File: src/rtl/checker_logic.sv
// -----------------------------------------------------------------------------
// checker_logic
//
// Stream sink and data checker for valid/ready test benches. Accepts a DW-bit
// stream whose payload should be an incrementing count starting at 0, throttles
// its own ready with a programmable inter-beat delay, checks every accepted
// beat and reports beat count, error count and first-failure context.
//
// Parameters:
//   DW     data width of the checked stream
//   DELAY  idle cycles inserted between accepted beats (0 = ready every cycle)
//
// Ports:
//   clk            clock, all state changes on rising edge
//   rst            asynchronous active-high reset
//   up_valid       upstream beat valid
//   up_data        upstream beat payload (sampled only on a handshake)
//   up_ready       sink ready, decoded from registers only
//   beat_cnt       accepted-beat counter, wraps modulo 2^32
//   err_cnt        mismatch counter, saturates at 16'hFFFF
//   mismatch       one-cycle pulse the cycle after a mismatching handshake
//   ok             high while in RUN (no mismatch seen since reset)
//   first_err_exp  expected value at the first mismatch
//   first_err_got  received value at the first mismatch
// -----------------------------------------------------------------------------
module checker_logic #(
  parameter int unsigned DW    = 32,
  parameter int unsigned DELAY = 0
) (
  input  logic          clk,
  input  logic          rst,
  input  logic          up_valid,
  input  logic [DW-1:0] up_data,
  output logic          up_ready,
  output logic [31:0]   beat_cnt,
  output logic [15:0]   err_cnt,
  output logic          mismatch,
  output logic          ok,
  output logic [DW-1:0] first_err_exp,
  output logic [DW-1:0] first_err_got
);

  typedef enum logic [1:0] {
    IDLE = 2'd0,
    RUN  = 2'd1,
    ERR  = 2'd2
  } state_t;

  localparam logic [15:0]   DELAY_CNT = 16'(DELAY);
  localparam logic [DW-1:0] DATA_ONE  = {{(DW-1){1'b0}}, 1'b1};
  localparam logic [DW-1:0] DATA_ZERO = {DW{1'b0}};

  state_t        state;
  logic [15:0]   stall_cnt;
  logic [DW-1:0] exp_data;
  logic          stall_done;
  logic          handshake;
  logic          data_bad;

  // Full-width payload compare; wrap from all-ones to zero is handled by the
  // modular increment that produces the expected value.
  function automatic logic beat_matches(input logic [DW-1:0] got,
                                        input logic [DW-1:0] want);
    return (got == want);
  endfunction

  assign stall_done = (stall_cnt == DELAY_CNT);
  // Ready never looks at up_valid, so it cannot form a combinational loop
  // with an upstream source that waits for ready.
  assign up_ready   = (state != IDLE) && stall_done;
  assign handshake  = up_valid && up_ready;
  assign data_bad   = handshake && !beat_matches(up_data, exp_data);

  // Control FSM with registered ok flag; ERR is sticky until reset.
  always_ff @(posedge clk or posedge rst) begin
    if (rst) begin
      state <= IDLE;
      ok    <= 1'b0;
    end else begin
      case (state)
        IDLE: begin
          state <= RUN;
          ok    <= 1'b1;
        end
        RUN: begin
          if (data_bad) begin
            state <= ERR;
            ok    <= 1'b0;
          end else begin
            state <= RUN;
            ok    <= 1'b1;
          end
        end
        ERR: begin
          state <= ERR;
          ok    <= 1'b0;
        end
        default: begin
          state <= IDLE;
          ok    <= 1'b0;
        end
      endcase
    end
  end

  // Ready throttle: count idle cycles after each beat up to DELAY, then hold
  // at DELAY (ready high) until a beat actually transfers.
  always_ff @(posedge clk or posedge rst) begin
    if (rst) begin
      stall_cnt <= 16'd0;
    end else if (handshake) begin
      stall_cnt <= 16'd0;
    end else if ((state != IDLE) && (stall_cnt < DELAY_CNT)) begin
      stall_cnt <= stall_cnt + 16'd1;
    end else begin
      stall_cnt <= stall_cnt;
    end
  end

  // Expected value tracks the last received beat plus one, so a single
  // skipped value costs one error instead of a cascade.
  always_ff @(posedge clk or posedge rst) begin
    if (rst) begin
      exp_data <= DATA_ZERO;
    end else if (handshake) begin
      exp_data <= up_data + DATA_ONE;
    end else begin
      exp_data <= exp_data;
    end
  end

  // Beat counter, free-running modulo 2^32.
  always_ff @(posedge clk or posedge rst) begin
    if (rst) begin
      beat_cnt <= 32'd0;
    end else if (handshake) begin
      beat_cnt <= beat_cnt + 32'd1;
    end else begin
      beat_cnt <= beat_cnt;
    end
  end

  // Error counter saturating at all-ones, plus the one-cycle mismatch pulse.
  always_ff @(posedge clk or posedge rst) begin
    if (rst) begin
      err_cnt  <= 16'd0;
      mismatch <= 1'b0;
    end else begin
      mismatch <= data_bad;
      if (data_bad && (err_cnt != 16'hFFFF)) begin
        err_cnt <= err_cnt + 16'd1;
      end else begin
        err_cnt <= err_cnt;
      end
    end
  end

  // First-failure capture; err_cnt == 0 marks that nothing was captured yet,
  // and saturation guarantees it never returns to zero before reset.
  always_ff @(posedge clk or posedge rst) begin
    if (rst) begin
      first_err_exp <= DATA_ZERO;
      first_err_got <= DATA_ZERO;
    end else if (data_bad && (err_cnt == 16'd0)) begin
      first_err_exp <= exp_data;
      first_err_got <= up_data;
    end else begin
      first_err_exp <= first_err_exp;
      first_err_got <= first_err_got;
    end
  end

endmodule
File: config.mk
export PLATFORM = ihp-sg13g2
export DESIGN_NAME = checker_logic
export DESIGN_NICKNAME = d
export VERILOG_FILES = /design/src/rtl/checker_logic.sv
export SDC_FILE = /design/constraint.sdc
export NUM_CORES = 1
export LEC_CHECK = 0
export ABC_CLOCK_PERIOD_IN_PS = 4700
export BUFFER_PORTS_ARGS = -buffer_cell sg13g2_buf_1
export CORE_UTILIZATION = 60
export CTS_BUF_LIST = sg13g2_buf_8
export CTS_CLUSTER_DIAMETER = 40
export DETAILED_ROUTE_END_ITERATION = 7
export PLACE_DENSITY = 0.95
export SLEW_MARGIN = 10
export SYNTH_ARGS = -nofsm -noshare
export SYNTH_HDL_FRONTEND = slang
export SYNTH_SLANG_ARGS = --single-unit
File: constraint.sdc
create_clock -name clk -period 4.7 [get_ports clk]
set_clock_uncertainty 0.15 [all_clocks]
set_input_delay 0.235 -clock clk [delete_from_list [all_inputs] [get_ports clk]]
set_output_delay 0.235 -clock clk [all_outputs]
set_load 0.03 [all_outputs]
==> flow_summary.yaml, run 1 <==
routing:
  route.detailed.drc: 0
  routedLengthmetal2_um: 13500
  drt-total-wl_um: 24200
  wl_metal3_um: 10100
  drt-initial-drc-count: 405
  via_count: 5027
  via_per_inst: 6.32
  top_layer: "Metal4"
  wl_metal4_um: 623
  drtAntennaViolNets: 0
  drtPass1Iterations: 4
  wl_per_cell_um: 30.5
layout:
  fin_area_sq_um: 14600
  nNetsFinal: 819
  fillers: 810
  diodes: 0
  layout-drive-gt1-share: 0.0642
  regArea_sq_um: 7200
  area_delta_synth_final_pct: 18.6
  multi_input_area_sq_um: 4670
floorplan:
  die_y_um: 178
  die_area_sq_um: 31700
  start_util: 0.616
  rows: 37
  taps: 0
  ios: 150
  core_region_area_sq_um: 19900
  die_w_um: 178
hold_path:
  hp-class: "input port to flop"
clock_tree:
  clock-sinks: 147
  cts-htree-levels: 5
  numCtsBuffers: 49
  cts_root_buffer: "buf_8"
  cts_tree: "done"
  insertion_delay_ns: 0.30
  clkTransAtPathRegs_ns: 0.03
  post-cts-setup-buffers: 0
  cts_resized: 0
  clockBufferDepth: 3
  hold_buffers: 0
timing:
  fin_ws_ns: 2.50
  timing.hold.ws_ns: 0.0425
  tns_ns: 0
  worst_slew_pin_slew_ns: 0.430
  rsz0062_at_grt: "false"
  slew_violations: 0
  max_freq_mhz: 454
  drv_fanout: 1
  period_minus_slack_ns: 2.20
  hold_viol: 0
  relSlewSlack: 0.828
  post-route-period-util: 0.469
  setup_viol: 0
setup_path:
  slowest_stage: "nor4_1"
  critical_path.max_stage_delay_ns: 0.27
  path_class: "flop to flop"
  crit_path_frequent_cell: "buf_1"
  worstPathArrival_ns: 2.23
  path_cells: "xnor2_1 > nand4_1 > nor4_1 > a21oi_1 > nor2b_1 > buf_1 > buf_1 > mux2_1"
  startpoint_type: "flop"
  crit_buf_inv: 2
  cp_top_family: "simple AND/OR/NAND/NOR gates"
  cp.required_ns: 4.72
  endpoint_kind: "flop"
  crit_path_max_fanout: 7
yosys:
  synth-seq-area-share: 0.586
  syn-mean-instance-area_sq_um: 21.5
  synth_nets: 607
  synth_seq_cells: 147
  synthFlopType: "dfrbpq_1"
  synth_area_leaders: "dfrbpq_1 (59%), xnor2_1 (10%), mux2_1 (9.6%)"
  synth_area_sq_um: 12300
  synth_cell_type_count: 24
  yosysWarnings: 1
  synth.largest_area_cell: "dfrbpq_1"
  yosys.area.top_type_share: 0.586
  netlist_instances: 572
pwr:
  p_leak_nw: 444
  power_mw: 4.74
  ir_worst_vdd_mv: 2.74
  powerDensity_nw_per_um2: 325
global_routing:
  grt_max_degree: 17
  grt_pass1_vias: 5197
  antenna_found_initial: 0
  grt_first_pass_wirelength_um: 38100
  grtUsageTotal: 0.105
  gr-total-overflow: 0
job:
  drv_cap: 0
placement:
  place_ws_ns: 2.41
  place_area_sq_um: 13300
  dpl.hpwl_um: 18600
  gp_congestion: 0.556
  io_buffers: 149
run_status:
  violations: "fanout limit"
  status: "complete, but fails checks"
## Yosys cell counts, types with 7 or more instances
cell type and count:
nor4_1 9, buf_1 14, mux2_1 65, and2_1 13, o21ai_1 33, nand2_1 60
buf_2 9, xnor2_1 88, nor2_1 12, xor2_1 22, dfrbpq_1 147, nand3_1 25
nand4_1 30, buf_4 9, and4_1 7, inv_1 9
## power by group
group	internal [mW]	switching [mW]
registers	2.33	0.223
clock network	0.770	0.393
logic	0.384	0.641
## sequential cells by signal, indices dropped and copies added, names as in the netlist
signal         cells
first_err_got     32
beat_cnt          32
first_err_exp     32
err_cnt           16
state              2
mismatch           1
exp_data          32
## through the flow
step,std cells,util
2_1_floorplan,572,-
3_3_place_gp,733,0.669
3_5_place_dp,733,0.669
4_1_cts,795,0.730
5_1_grt,795,0.730
6_report,795,0.730
## worst paths after layout
check | startpoint | end | slack, ns | depth (start not counted)
worst max-delay path | exp_data[23]$_DFFE_PP0P_ | first_err_got[10]$_DFFE_PP0P_ | 2.50 | 8
worst min register to register | beat_cnt[12]$_DFFE_PP0P_ | beat_cnt[12]$_DFFE_PP0P_ | 0.14 | 1
min in group asynchronous | rst | first_err_exp[26]$_DFFE_PP0P_ | 0.12 | 2
worst min-delay path | up_data[16] | first_err_got[16]$_DFFE_PP0P_ | 0.04 | 2
worst max register to register | exp_data[23]$_DFFE_PP0P_ | first_err_got[10]$_DFFE_PP0P_ | 2.50 | 8
max in group asynchronous | rst | err_cnt[3]$_DFFE_PP0P_ | 3.18 | 7
## logic make-up (layout without fill, tap and decap cells)
logic type,count (synthesis),in the layout,synth area share
buffers and inverters,43,266,0.0334
multiplexers,65,65,0.0960
AO/OA/AOI/OAI,34,34,0.0251
XOR/XNOR,110,110,0.130
flip-flops,147,147,0.586
AND/OR/NAND/NOR,173,173,0.129
## area by class of cell
type                    count  area share
clock inverters            13     0.00486
repair buffers            195      0.0972
multi-input cells         382       0.321
flip-flops and latches    147       0.494
inverters                   9     0.00336
clock buffers              49      0.0794
## worst reg2reg max path: stages, from the launching register on
cell	delay, ns
dfrbpq_1	0.21
xnor2_1	0.16
nand4_1	0.22
nor4_1	0.27
a21oi_1	0.22
nor2b_1	0.21
buf_1	0.23
buf_1	0.23
mux2_1	0.19
## layout by cell type (no fill, tap or decap)
| cell | count |
|---|---|
| buf_8 | 49 |
| a21oi_1 | 1 |
| and4_1 | 7 |
| or2_1 | 1 |
| inv_1 | 22 |
| nand3_1 | 25 |
| buf_1 | 195 |
| o21ai_1 | 33 |
| nor3_1 | 5 |
| nand4_1 | 30 |
| nand2_1 | 60 |
| nand2b_1 | 3 |
| dfrbpq_1 | 147 |
| and2_1 | 13 |
| nor2_1 | 12 |
| nor2b_1 | 2 |
| xnor2_1 | 88 |
| and3_1 | 4 |
| xor2_1 | 22 |
| nor4_1 | 9 |
| mux2_1 | 65 |
| nor4_2 | 2 |
## metal layers
layer / vias up / track usage
Metal1: 2516 / -
Metal2: 2385 / 0.281
Metal3: 126 / 0.152
Metal4: 0 / 0.00214
Metal5: - / 0
Power figures use the tool's default switching activity.
==> run 2, diff against run 1 <==
--- a/config.mk
+++ b/config.mk
@@ -5,13 +5,14 @@
 export SDC_FILE = /design/constraint.sdc
 export NUM_CORES = 1
 export LEC_CHECK = 0
-export ABC_CLOCK_PERIOD_IN_PS = 4700
+export ABC_AREA = 1
+export ABC_CLOCK_PERIOD_IN_PS = 1900
 export BUFFER_PORTS_ARGS = -buffer_cell sg13g2_buf_1
-export CORE_UTILIZATION = 60
+export CORE_UTILIZATION = 51
 export CTS_BUF_LIST = sg13g2_buf_8
 export CTS_CLUSTER_DIAMETER = 40
 export DETAILED_ROUTE_END_ITERATION = 7
-export PLACE_DENSITY = 0.95
+export PLACE_DENSITY = 0.89
 export SLEW_MARGIN = 10
 export SYNTH_ARGS = -nofsm -noshare
 export SYNTH_HDL_FRONTEND = slang
==> constraint.sdc (replaced) <==
create_clock -name clk -period 1.9 [get_ports clk]
set_clock_uncertainty 0.15 [all_clocks]
set_input_delay 0.095 -clock clk [delete_from_list [all_inputs] [get_ports clk]]
set_output_delay 0.095 -clock clk [all_outputs]
set_load 0.03 [all_outputs]
==> flow_summary.yaml, run 2 <==
run_status:
  status: "complete, but fails checks"
  violations: "fanout limit, setup timing"
placement:
  place_inst: 969
  dpl.hpwl_um: 20900
  io_buffers: 149
  place_area_sq_um: 14300
  gp_congestion: 0.526
routing:
  route.detailed.drc: 0
  via_count: 6866
  wl_metal4_um: 2670
  drtPass1Iterations: 5
  drt-total-wl_um: 31900
  drt-initial-drc-count: 701
  wl_metal3_um: 12600
  wl_per_cell_um: 28.0
  routedLengthmetal2_um: 16600
  drtAntennaViolNets: 0
  via_per_inst: 6.03
clock_tree:
  insertion_delay_ns: 0.31
  clockBufferDepth: 3
  cts-htree-levels: 5
  clkTransAtPathRegs_ns: 0.03
  cts_root_buffer: "buf_8"
  numCtsBuffers: 49
  cts_tree: "done"
  clock-sinks: 147
global_routing:
  grt_first_pass_wirelength_um: 46800
  antenna_found_initial: 0
  grtUsageTotal: 0.114
  gr-total-overflow: 0
  grt_max_degree: 17
  grt_pass1_vias: 6605
timing:
  worst_slew_pin_slew_ns: 0.295
  drv_fanout: 1
  setup_viol: 27
  fin_ws_ns: -0.159
  max_freq_mhz: 486
  rsz0062_at_grt: "true"
  slew_violations: 0
  period_minus_slack_ns: 2.06
  tns_ns: -2.37
  post-route-period-util: 1.08
  hold_viol: 0
  relSlewSlack: 0.882
yosys:
  synth-seq-area-share: 0.592
  synthTopCellsByCount: "dfrbpq_1 (147), nand2_1 (129), inv_1 (96)"
  synth_nets: 750
  netlist_instances: 715
  synth_area_leaders: "dfrbpq_1 (59%), nand2_1 (7.7%), o21ai_1 (6.6%)"
  synth_cell_type_count: 24
  syn-mean-instance-area_sq_um: 17.0
  synth_area_sq_um: 12200
  yosys.area.top_type_share: 0.592
  synth.largest_area_cell: "dfrbpq_1"
  yosysWarnings: 1
  yosysMostFrequentCell: "dfrbpq_1"
  synthFlopType: "dfrbpq_1"
  synth_seq_cells: 147
hold_path:
  hold_start: "up_valid"
  hp-class: "input port to flop"
  min_to: "mismatch$_DFF_PP0_"
  min_path_cells: 4
setup_path:
  worstPathArrival_ns: 2.08
  critical_path.max_stage_delay_ns: 0.18
  regToRegSetupSlack_ns: -0.16
  slowest_stage: "dfrbpq_1"
  endpoint_kind: "flop"
  r2r_cells: 19
  path_cells: "nand4_1 > nor4_2 > and2_2 > buf_1 > buf_1 > buf_1 > buf_1 > buf_1 > buf_1 > buf_1 > buf_1 > buf_1 > buf_1 > buf_1 > buf_1 > buf_1 > buf_1 > nand2_2 > xnor2_1"
  crit_path_max_fanout: 2
  crit_path_frequent_cell: "buf_1"
  r2r_end: "beat_cnt[13]$_DFFE_PP0P_"
  r2r_start: "beat_cnt[8]$_DFFE_PP0P_"
  path_class: "flop to flop"
  startpoint: "beat_cnt[8]$_DFFE_PP0P_"
  cp.required_ns: 1.93
  startpoint_type: "flop"
pwr:
  pwr-share-clk: 0.306
  ir_worst_vdd_mv: 7.41
  comb_power_share: 0.164
  p_leak_nw: 545
  switchingPower_mw: 2.24
  power_frac_seq: 0.530
  internal_power_mw: 7.26
  swShare: 0.236
  power_mw: 9.50
  powerDensity_nw_per_um2: 562
layout:
  final_cell_mix: "buf_1 (320), dfrbpq_1 (146), nand2_1 (113), inv_1 (102), o21ai_1 (89)"
  nNetsFinal: 1163
  fin_area_sq_um: 16900
  regArea_sq_um: 7200
  layout-drive-gt1-share: 0.131
  multi_input_area_sq_um: 4480
  diodes: 0
  final_util: 0.725
  fillers: 931
  layout_commonest_cell: "buf_1"
  area_delta_synth_final_pct: 38.9
  fin_cells: 1139
floorplan:
  taps: 0
  die_w_um: 189
  core_region_area_sq_um: 23300
  die_area_sq_um: 35900
  die_y_um: 189
  ios: 150
  start_util: 0.522
  rows: 40
job:
  drv_cap: 0
==> run 2: cell types whose count changed in the layout (fill, tap and decap cells not counted), moves of 12 or more <==
cell and change:
a21oi_1 +12, a22oi_1 +14, buf_1 +125, buf_2 +16, buf_8 +13, dlygate4sd3_1 +33, inv_1 +80, mux2_1 -62
nand2_1 +53, nand2_2 +16, nor2_2 +19, o21ai_1 +56, xnor2_1 -55
==> run 2: routing by layer <==
layer,GRT usage,share of wire
Metal2,0.298,0.52
Metal3,0.166,0.40
Metal4,0.0104,0.084
Metal5,0,0.00034
==> run 2: final cells by class <==
class,count,share of cell area
clock buffer,49,0.0684
sequential,147,0.426
inverter,96,0.0319
multi-input combinational,447,0.265
timing repair buffer,387,0.204
clock inverter,13,0.00419
==> run 2: kinds of logic (layout without fill, tap and decap cells) <==
family / Yosys count / count (layout) / share of synthesized area
muxes: 3 / 3 / 0.00447
AOI/OAI and AO/OA: 120 / 120 / 0.0918
buffers and inverters: 121 / 545 / 0.0579
xor gates and xnor gates: 56 / 56 / 0.0668
and+or+nand+nor: 268 / 268 / 0.187
DFF: 147 / 147 / 0.592
==> run 2: power by group through the flow <==
stage / sequential, mW / combinational [mW] / clock [mW]
after floorplan: 5.19 / 0.662 / 0
after global placement: 5.02 / 1.28 / 0
after detailed placement: 5.03 / 1.31 / 0
after CTS: 5.01 / 1.42 / 2.90
after global routing: 5.07 / 1.68 / 3.06
final: 5.04 / 1.55 / 2.91
==> run 2: worst max path at each step <==
stage / depth (start not counted) / to / slack (ns)
3_5_place_dp: 16 / exp_data[30]$_DFFE_PP0P_ / -0.23
5_1_grt: 19 / beat_cnt[13]$_DFFE_PP0P_ / -0.28
3_3_place_gp: 15 / exp_data[30]$_DFFE_PP0P_ / -0.14
4_1_cts: 15 / beat_cnt[31]$_DFFE_PP0P_ / 0.0004
2_1_floorplan: 15 / beat_cnt[31]$_DFFE_PP0P_ / -0.13
6_report: 19 / beat_cnt[13]$_DFFE_PP0P_ / -0.16
==> run 2: stage by stage <==
step                hold slack (ns)  setup slack [ns]
floorplan                    0.0266            -0.132
global placement              0.117            -0.138
detailed placement            0.124            -0.231
CTS                         0.00685          0.000414
global route                 0.0104            -0.276
finish                       0.0146            -0.159
==> run 2: worst max-delay path, delay by kind of cell (launching register included) <==
family,cells,cell delay (ns)
and+or+nand+nor,4,0.56
xor gates and xnor gates,1,0.11
buffers and inverters,14,0.92
DFF,1,0.18
==> run 2: timing repair <==
action,CTS,global route
hold buffers,33,0
hold endpoints to repair,46,0
gates resized for setup,6,54
setup buffers,60,33
pin swaps,3,23
setup endpoints to repair,17,81
gates cloned,0,0
==> run 3, diff against run 2 <==
--- a/config.mk
+++ b/config.mk
@@ -8,11 +8,12 @@
 export ABC_AREA = 1
 export ABC_CLOCK_PERIOD_IN_PS = 1900
 export BUFFER_PORTS_ARGS = -buffer_cell sg13g2_buf_1
-export CORE_UTILIZATION = 51
+export CAP_MARGIN = 20
+export CORE_UTILIZATION = 35
 export CTS_BUF_LIST = sg13g2_buf_8
 export CTS_CLUSTER_DIAMETER = 40
 export DETAILED_ROUTE_END_ITERATION = 7
-export PLACE_DENSITY = 0.89
+export PLACE_DENSITY = 0.67
 export SLEW_MARGIN = 10
 export SYNTH_ARGS = -nofsm -noshare
 export SYNTH_HDL_FRONTEND = slang
==> flow_summary.yaml, run 3 (synthesis results as in run 2) <==
pwr:
  switchingPower_mw: 2.22
  power_frac_seq: 0.524
  internal_power_mw: 7.33
  swShare: 0.233
  ir_worst_vdd_mv: 11.9
  comb_power_share: 0.171
  powerDensity_nw_per_um2: 561
  pwr-share-clk: 0.305
  p_leak_nw: 1150
setup_path:
  path_class: "flop to flop"
  worstPathArrival_ns: 2.13
  crit_path_max_fanout: 3
  critical_path.max_stage_delay_ns: 0.19
  startpoint_type: "flop"
  cp_top_family: "buffers and inverters"
  path_cells: "nand2_2 > nor2_2 > buf_1 > buf_1 > buf_1 > buf_1 > buf_1 > buf_1 > buf_1 > buf_1 > buf_1 > buf_1 > buf_1 > buf_1 > buf_1 > buf_1 > buf_1 > buf_1 > buf_1 > buf_1 > nand2_2 > nor2_2 > nor2_2 > nor2_1"
  endpoint_kind: "flop"
  crit_path_frequent_cell: "buf_1"
  slowest_stage: "dfrbpq_2"
  crit_buf_inv: 18
  cp.required_ns: 1.93
run_status:
  status: "complete, but fails checks"
  violations: "fanout limit, setup timing"
routing:
  via_count: 6418
  wl_metal4_um: 811
  via_per_inst: 5.61
  wl_per_cell_um: 26.6
  wl_metal3_um: 13200
  drt-total-wl_um: 30400
  route.detailed.drc: 0
  drtPass1Iterations: 4
  routedLengthmetal2_um: 16400
  drtAntennaViolNets: 0
  drt-initial-drc-count: 369
global_routing:
  grt_max_degree: 17
  gr-total-overflow: 0
  antenna_found_initial: 0
  grt_pass1_vias: 6684
  grt_first_pass_wirelength_um: 45500
  grtUsageTotal: 0.0811
layout:
  diodes: 0
  fillers: 1922
  layout-drive-gt1-share: 0.143
  final_cell_mix: "buf_1 (319), dfrbpq_1 (145), nand2_1 (113), inv_1 (99), o21ai_1 (89)"
  area_delta_synth_final_pct: 39.9
  nNetsFinal: 1169
  layout_commonest_cell: "buf_1"
  regArea_sq_um: 7200
  multi_input_area_sq_um: 4500
placement:
  place_ws_ns: -0.294
  io_buffers: 149
  gp_congestion: 0.509
  dpl.hpwl_um: 22300
timing:
  post-route-period-util: 1.10
  worst_slew_pin_slew_ns: 0.247
  max_freq_mhz: 476
  relSlewSlack: 0.901
  fin_ws_ns: -0.199
  slew_violations: 0
  rsz0062_at_grt: "true"
  timing.hold.ws_ns: 0.000617
  hold_viol: 0
  setup_viol: 18
  period_minus_slack_ns: 2.10
  drv_fanout: 1
clock_tree:
  cts-htree-levels: 5
  cts_root_buffer: "buf_8"
  clock-sinks: 147
  clkTransAtPathRegs_ns: 0.03
  insertion_delay_ns: 0.30
  numCtsBuffers: 49
  clockBufferDepth: 3
  cts_tree: "done"
job:
  drv_cap: 0
floorplan:
  rows: 48
  start_util: 0.361
  ios: 150
  die_area_sq_um: 49000
  core_region_area_sq_um: 33700
  taps: 0
  die_y_um: 221
  die_w_um: 221
hold_path:
  hp-class: "input port to flop"
==> run 3: cell types whose count changed in the layout (fill, tap and decap cells not counted), moves of 2 or more <==
| cell | before | now |
|---|---|---|
| buf_2 | 16 | 22 |
| buf_8 | 62 | 64 |
| dlygate4sd2_1 | 0 | 2 |
| dlygate4sd3_1 | 33 | 29 |
| inv_1 | 102 | 99 |
| inv_2 | 6 | 8 |
| nor3_1 | 6 | 4 |
| nor3_2 | 11 | 13 |
==> run 3: final timing paths <==
path                                          start                        to  slack [ns]  cells after the start
min                                      up_data[1]   exp_data[1]$_DFFE_PP0P_      0.0006                      5
max reg2reg                  err_cnt[1]$_DFFE_PP0P_    err_cnt[4]$_DFFE_PP0P_       -0.20                     24
max                          err_cnt[1]$_DFFE_PP0P_    err_cnt[4]$_DFFE_PP0P_       -0.20                     24
min in group asynchronous                       rst  exp_data[15]$_DFFE_PP0P_        0.30                      3
max in group asynchronous                       rst  beat_cnt[11]$_DFFE_PP0P_        0.72                      6
min reg2reg                beat_cnt[31]$_DFFE_PP0P_  beat_cnt[31]$_DFFE_PP0P_        0.13                      1
==> run 3: power by group through the flow <==
stage | registers, mW | logic, mW | clock network, mW
after CTS | 5.00 | 1.47 | 2.93
after global routing | 5.03 | 1.80 | 3.09
after detailed placement | 5.03 | 1.36 | 0
after global placement | 5.02 | 1.35 | 0
after floorplan | 5.19 | 0.662 | 0
final | 5.00 | 1.64 | 2.91
==> run 3: final cells by class <==
cell class	instances	area share
Sequential cell	147	0.423
Multi-Input combinational cell	447	0.264
Timing Repair Buffer	393	0.209
Clock buffer	49	0.0679
Inverter	96	0.0322
Clock inverter	13	0.00416
==> run 3: per-layer routing <==
layer   share of wire  track usage  vias to the layer above
Metal1              -            -                     3321
Metal2           0.54        0.202                     2985
Metal3           0.43        0.129                      110
Metal4          0.027      0.00107                        2
Metal5        0.00085            0                        -
==> run 3: worst min-delay path, delay by kind of cell <==
kind                   cells  cell delay [ns]
AOI/OAI and AO/OA          2             0.11
buffers and inverters      2             0.15
and+or+nand+nor            1             0.06
==> run 3: timing repair <==
item / 4_1_cts / 5_1_grt
resized for setup: 11 / 62
setup buffers: 39 / 53
pin swaps: 8 / 23
setup endpoints to repair: 17 / 98
hold endpoints to repair: 41 / 0
hold buffers: 31 / 0
==> run 3: stage by stage <==
stage                      util  setup TNS (ns)  instances  power, mW  area, sq um
after detailed placement  0.428           -4.58        983       6.39        14400
after global routing      0.505           -5.35       1145       9.93        17000
after CTS                 0.490        -0.00274       1114       9.40        16500
final                     0.505           -1.72       1145       9.55        17000
after floorplan               -          -0.688        715       5.85        12200
after global placement    0.428           -4.67        983       6.37        14400
